File: src/rtl/apollo_mem_pkg.sv
// Shared types and defaults for the SDRAM port arbiter and its tag FIFO.
package apollo_mem_pkg;

    localparam int DEF_ADDR_W = 26;
    localparam int DEF_DATA_W = 32;

    typedef enum logic {
        IDLE  = 1'b0,
        GRANT = 1'b1
    } arb_state_t;

    // Identifies which requester owns a command or a read return.
    typedef logic req_id_t;

endpackage

File: src/rtl/mem_tag_fifo.sv
// Circular FIFO of requester ids, one entry per read in flight, in issue order.
module mem_tag_fifo #(
    parameter int DEPTH = 8,
    localparam int AW = $clog2(DEPTH)
) (
    input  logic        clk,
    input  logic        rst_n,
    input  logic        push,
    input  logic        din,
    input  logic        pop,
    output logic        dout,
    output logic        full,
    output logic        empty,
    output logic [AW:0] count
);

    logic          mem [DEPTH];
    logic [AW-1:0] wr_ptr;
    logic [AW-1:0] rd_ptr;
    logic          do_push;
    logic          do_pop;

    assign empty   = (count == '0);
    assign full    = (count == (AW+1)'(DEPTH));
    assign do_pop  = pop & ~empty;
    // A pop frees a slot in the same cycle, so a full FIFO can still take a push.
    assign do_push = push & (~full | do_pop);
    assign dout    = mem[rd_ptr];

    always_ff @(posedge clk) begin
        if (do_push) begin
            mem[wr_ptr] <= din;
        end
    end

    always_ff @(posedge clk) begin
        if (!rst_n) begin
            wr_ptr <= '0;
            rd_ptr <= '0;
            count  <= '0;
        end else begin
            if (do_push) wr_ptr <= wr_ptr + AW'(1);
            if (do_pop)  rd_ptr <= rd_ptr + AW'(1);
            case ({do_push, do_pop})
                2'b10:   count <= count + (AW+1)'(1);
                2'b01:   count <= count - (AW+1)'(1);
                default: ;
            endcase
        end
    end

endmodule

File: src/rtl/sdram_port_arbiter.sv
// Two-requester round-robin arbiter in front of one SDRAM command port,
// routing in-order read returns back to the requester that issued each read.
module sdram_port_arbiter
    import apollo_mem_pkg::*;
#(
    parameter int ADDR_W          = DEF_ADDR_W,
    parameter int DATA_W          = DEF_DATA_W,
    parameter int MAX_OUTSTANDING = 8,
    localparam int CW   = $clog2(MAX_OUTSTANDING) + 1,
    localparam int BE_W = DATA_W / 8
) (
    input  logic              clk_clk,
    input  logic              reset_reset_n,
    input  logic [ADDR_W-1:0] m0_address,
    input  logic              m0_read,
    input  logic              m0_write,
    input  logic [DATA_W-1:0] m0_writedata,
    input  logic [BE_W-1:0]   m0_byteenable,
    output logic              m0_waitrequest,
    output logic [DATA_W-1:0] m0_readdata,
    output logic              m0_readdatavalid,
    input  logic [ADDR_W-1:0] m1_address,
    input  logic              m1_read,
    input  logic              m1_write,
    input  logic [DATA_W-1:0] m1_writedata,
    input  logic [BE_W-1:0]   m1_byteenable,
    output logic              m1_waitrequest,
    output logic [DATA_W-1:0] m1_readdata,
    output logic              m1_readdatavalid,
    output logic [ADDR_W-1:0] s_address,
    output logic              s_read,
    output logic              s_write,
    output logic [DATA_W-1:0] s_writedata,
    output logic [BE_W-1:0]   s_byteenable,
    input  logic              s_waitrequest,
    input  logic [DATA_W-1:0] s_readdata,
    input  logic              s_readdatavalid,
    output logic [CW-1:0]     outstanding,
    output logic              err_orphan,
    output logic              dbg_state
);

    // Handshake: a requester holds read/write (and payload) until a cycle in
    // which its waitrequest is low; that cycle is the transfer. The SDRAM side
    // uses the same rule, and readdatavalid is a one-cycle, unstallable return.

    arb_state_t state;
    req_id_t    gnt;
    req_id_t    rr;

    logic can_read, elig0, elig1, rr_elig;
    logic g_read, g_write, cmd_read, cmd_write;
    logic granted, accept;
    logic fifo_head, fifo_empty, fifo_full, tag_valid;

    assign can_read = ~fifo_full;
    assign elig0    = m0_write | (m0_read & can_read);
    assign elig1    = m1_write | (m1_read & can_read);
    assign rr_elig  = rr ? elig1 : elig0;

    assign g_read    = gnt ? m1_read  : m0_read;
    assign g_write   = gnt ? m1_write : m0_write;
    // Read and write together from one requester is issued as a write.
    assign cmd_write = g_write;
    assign cmd_read  = g_read & ~g_write;

    assign granted      = reset_reset_n & (state == GRANT);
    assign s_read       = granted & cmd_read;
    assign s_write      = granted & cmd_write;
    assign s_address    = gnt ? m1_address    : m0_address;
    assign s_writedata  = gnt ? m1_writedata  : m0_writedata;
    assign s_byteenable = gnt ? m1_byteenable : m0_byteenable;

    assign m0_waitrequest = (granted && gnt == 1'b0) ? s_waitrequest : 1'b1;
    assign m1_waitrequest = (granted && gnt == 1'b1) ? s_waitrequest : 1'b1;

    assign accept = (s_read | s_write) & ~s_waitrequest;

    assign tag_valid        = reset_reset_n & s_readdatavalid & ~fifo_empty;
    assign m0_readdatavalid = tag_valid & (fifo_head == 1'b0);
    assign m1_readdatavalid = tag_valid & (fifo_head == 1'b1);
    assign m0_readdata      = s_readdata;
    assign m1_readdata      = s_readdata;

    assign dbg_state = state;

    mem_tag_fifo #(
        .DEPTH (MAX_OUTSTANDING)
    ) u_tag_fifo (
        .clk   (clk_clk),
        .rst_n (reset_reset_n),
        .push  (accept & cmd_read),
        .din   (gnt),
        .pop   (s_readdatavalid),
        .dout  (fifo_head),
        .full  (fifo_full),
        .empty (fifo_empty),
        .count (outstanding)
    );

    always_ff @(posedge clk_clk) begin
        if (!reset_reset_n) begin
            state      <= IDLE;
            gnt        <= 1'b0;
            rr         <= 1'b0;
            err_orphan <= 1'b0;
        end else begin
            if (s_readdatavalid && fifo_empty) begin
                err_orphan <= 1'b1;
            end
            case (state)
                IDLE: begin
                    if (elig0 || elig1) begin
                        gnt   <= rr_elig ? rr : ~rr;
                        state <= GRANT;
                    end
                end
                GRANT: begin
                    if (accept) begin
                        rr    <= ~gnt;
                        state <= IDLE;
                    end else if (!g_read && !g_write) begin
                        // Requester withdrew its command: give up the grant, keep rr.
                        state <= IDLE;
                    end
                end
                default: state <= IDLE;
            endcase
        end
    end

endmodule

File: config.mk
export PLATFORM = asap7
export DESIGN_NAME = sdram_port_arbiter
export DESIGN_NICKNAME = d
export VERILOG_FILES = /design/src/rtl/apollo_mem_pkg.sv /design/src/rtl/mem_tag_fifo.sv /design/src/rtl/sdram_port_arbiter.sv
export SDC_FILE = /design/constraint.sdc
export NUM_CORES = 1
export LEC_CHECK = 0
export BUFFER_PORTS_ARGS = -buffer_cell BUFx4_ASAP7_75t_R
export CORE_ASPECT_RATIO = 0.8
export CORE_MARGIN = 2.5
export CORE_UTILIZATION = 42
export CORNER = WC
export DETAILED_ROUTE_END_ITERATION = 16
export PLACE_DENSITY = 0.95
export REMOVE_ABC_BUFFERS = 1
export SYNTH_ARGS = -nofsm -noshare
export SYNTH_HDL_FRONTEND = slang
export SYNTH_SLANG_ARGS = --single-unit
File: constraint.sdc
# times in ps, capacitances in fF
create_clock -name clk_clk -period 1300 [get_ports clk_clk]
set_input_delay 65 -clock clk_clk [delete_from_list [all_inputs] [get_ports clk_clk]]
set_output_delay 65 -clock clk_clk [all_outputs]
set_load 2 [all_outputs]
==> qor.tcl <==
set qor(core_region_area_um2) 85.29
set qor(share_of_the_synthesized_area_in_the_top_cell_type) 0.1930
set qor(grt_max_degree) 70
set qor(synth_top_flop_cell) {DFFHQNx1_ASAP7_75t_R}
set qor(synthMostInstantiatedCell) {BUFx2_ASAP7_75t_R}
set qor(power_per_cell_area_nw_per_um2) 1590
set qor(cts.sinks) 25
set qor(ff2ff_setup_slack_ps) 611
set qor(timing.setup.critical_path_class) {register to register}
set qor(reg2reg_from) {gnt}
set qor(worst_r2r_endpoint) {u_tag_fifo.count[2]}
set qor(maxSlewHeadroom) 0.3415
set qor(floorplan.initialDensity) 0.4429
set qor(die-width_um) 15.60
set qor(place_congestion) 0.5778
set qor(drt_iter0_markers) 132
set qor(placement_rows) 30
set qor(clkLatencyLatePin_ps) 75
set qor(drt_wl_total_um) 1713
set qor(run_status) {finished, final reports clean}
set qor(drv_slew) 0
set qor(dieHeight_um) 13.48
set qor(layout-area-overhead-vs-synth_pct) 42.49
set qor(yosysTopAreaCell) {DFFHQNx1_ASAP7_75t_R}
set qor(htree_num_levels) 1
set qor(r2r_cells) 7
set qor(clock-root-buffer) {BUFx2_ASAP7_75t_R}
set qor(drt-vias-per-instance) 6.877
set qor(yosys.cell_types.count) 33
set qor(worstPathRequired_ps) 1385
set qor(fin_worst_skew_ps) 8.375
set qor(synthesis.instances) 370
set qor(antenna-diode-count) 0
set qor(synth_warnings) 1
set qor(wl_per_cell_um) 3.109
set qor(rsz0062_at_grt) {no}
set qor(post-cts-setup-buffer-count) 0
set qor(timing.final.setup_violations) 0
set qor(netlist_area_um2) 37.78
set qor(cellLeakagePower_nw) 727.3
set qor(cts_resized) 0
set qor(worst_hold_slack_ps) 43.42
set qor(endpoint_kind) {register}
set qor(drive_gt1_frac) 0.6334
set qor(finalNetCount) 657
set qor(hold-path-endpoint) {dbg_state}
set qor(worst_hold_startpoint) {reset_reset_n}
set qor(number_of_hold_violations_in_the_final_report) 0
set qor(detailedRoute.firstPassIterationCount) 4
set qor(hold_depth) 2
set qor(dp_hpwl_um) 1491
set qor(critical_path_peak_fanout) 69
set qor(globalRouteOverflowTotal) 0
set qor(grt_first_pass_wirelength_um) 2342
set qor(floorplan.die_area_um2) 210.4
set qor(clockBufferDepth) 2
set qor(avgSynthCellArea_um2) 0.1021
set qor(cts_hold_repair.buffers) 0
set qor(ir_drop_v) 0.0007726
set qor(synth_seq_area_share) 0.1930
set qor(fin_setup_tns_ps) 0
set qor(cts_tree) {done}
set qor(io_buffers) 205
set qor(drv.max_cap_violation_count) 0
set qor(clk_pin_slew_ps) 66
set qor(cp-start-kind) {register}
set qor(fillers) 450
set qor(detail-route-antenna-nets) 0
set qor(ios) 302
set qor(numCtsBuffers) 3
set qor(final_min_period_over_clock_period) 0.5296
set qor(synth_top_cells_by_area) {DFFHQNx1_ASAP7_75t_R (19%), AND2x2_ASAP7_75t_R (17%), BUFx2_ASAP7_75t_R (16%)}
set qor(worstMarginPinSlew_ps) 210.7
set qor(grt_pass1_vias) 3698
set qor(residual_drc) 0
set qor(timing.hold.worst.class) {primary input to register}
set qor(synthArstFlopShare) 0
set qor(final_period_minus_worst_setup_slack_ps) 688.5
set qor(max_clock_freq_mhz) 1452
set qor(cp_data_arrival_time_ps) 773
set qor(detailroute.via_count) 3789
set qor(ys_top_cells_by_count) {BUFx2_ASAP7_75t_R (84), AND2x2_ASAP7_75t_R (74), AO21x1_ASAP7_75t_R (70), DFFHQNx1_ASAP7_75t_R (25), INVx1_ASAP7_75t_R (21)}
set qor(synth_seq_cells) 25
set qor(grt_use_total) 0.09149
-- cell type report --
type                    instances  area (µm²)  area share
clock buffers                   4      0.2916    0.005417
inverters                      23       1.094     0.02031
multi-input cells             233       22.39      0.4160
flip-flops and latches         25       7.305      0.1357
well taps                      60       1.750     0.03250
repair buffers                206       21.00      0.3900
-- layer usage --
layer,track usage,wire (µm),up-vias
M3,0.1331,542,341
M2,0.1373,433,1734
M6,0.03626,73,14
M4,0.09738,358,243
M7,0,1,-
M1,-,-,1405
M5,0.07614,303,52
-- worst max-delay path by stage --
| stage | from | end | cells after the start |
|---|---|---|---|
| 2_1_floorplan | gnt | u_tag_fifo.count[2] | 7 |
| 3_3_place_gp | gnt | u_tag_fifo.count[2] | 7 |
| 3_5_place_dp | gnt | u_tag_fifo.count[2] | 7 |
| 4_1_cts | gnt | u_tag_fifo.count[2] | 7 |
| 5_1_grt | gnt | u_tag_fifo.count[2] | 7 |
| 6_report | gnt | u_tag_fifo.count[2] | 7 |
-- power by group --
part	leakage, nW	switching, mW	total [mW]	internal (mW)
Combinational	654	0.0203	0.0524	0.0314
Sequential	69.3	0.00306	0.0255	0.0224
Clock	3.77	0.00524	0.00769	0.00245
-- worst max-delay path: stages (launching register included) --
cell,delay [ps]
DFFHQNx2_ASAP7_75t_R,189
INVx4_ASAP7_75t_R,129
AO32x1_ASAP7_75t_R,118
AOI21x1_ASAP7_75t_R,65
FAx1_ASAP7_75t_R,72
NOR2x1_ASAP7_75t_R,42
AO22x1_ASAP7_75t_R,46
AO21x1_ASAP7_75t_R,32
-- placed cells by master, fill, tap and decap left out, types with 2 or more instances in the layout --
cell type,instances
OR3x1_ASAP7_75t_R,7
NAND3x1_ASAP7_75t_R,3
XNOR2x2_ASAP7_75t_R,2
OA21x2_ASAP7_75t_R,8
INVx1_ASAP7_75t_R,21
NAND2x1_ASAP7_75t_R,13
AOI211x1_ASAP7_75t_R,2
OR5x1_ASAP7_75t_R,3
AOI21x1_ASAP7_75t_R,6
DFFHQNx1_ASAP7_75t_R,24
AND4x2_ASAP7_75t_R,2
OA211x2_ASAP7_75t_R,8
AND4x1_ASAP7_75t_R,5
OAI21x1_ASAP7_75t_R,2
AND3x1_ASAP7_75t_R,11
BUFx2_ASAP7_75t_R,5
OR4x1_ASAP7_75t_R,2
NOR2x1_ASAP7_75t_R,6
AND2x2_ASAP7_75t_R,74
AO21x1_ASAP7_75t_R,70
BUFx4_ASAP7_75t_R,205
INVx4_ASAP7_75t_R,2
-- stage by stage --
stage / instance area [µm²] / util / std cells / worst slack (ps) / power [mW]
final: 53.83 / 0.6311 / 551 / 611.5 / 0.08561
after global routing: 53.83 / 0.6311 / 551 / 583.0 / 0.08857
after CTS: 53.83 / 0.6311 / 551 / 614.4 / 0.08586
after detailed placement: 53.54 / 0.6277 / 547 / 616.0 / 0.07890
after global placement: 53.54 / 0.6277 / 547 / 630.2 / 0.07805
after floorplan: 30.78 / - / 281 / 463.3 / 0.05684
-- cells by family (layout without fill, tap and decap cells) --
logic type | count (synthesis) | count (layout) | share of synthesized area
XOR/XNOR | 3 | 3 | 0.01274
adder cells (fa/ha/maj) | 1 | 1 | 0.005403
buffers and inverters | 112 | 233 | 0.2142
AND/OR/NAND/NOR | 130 | 130 | 0.3203
AO/OA/AOI/OAI | 99 | 99 | 0.2543
flip-flops | 25 | 25 | 0.1930
No activity file was read; power rests on OpenSTA's default activity.
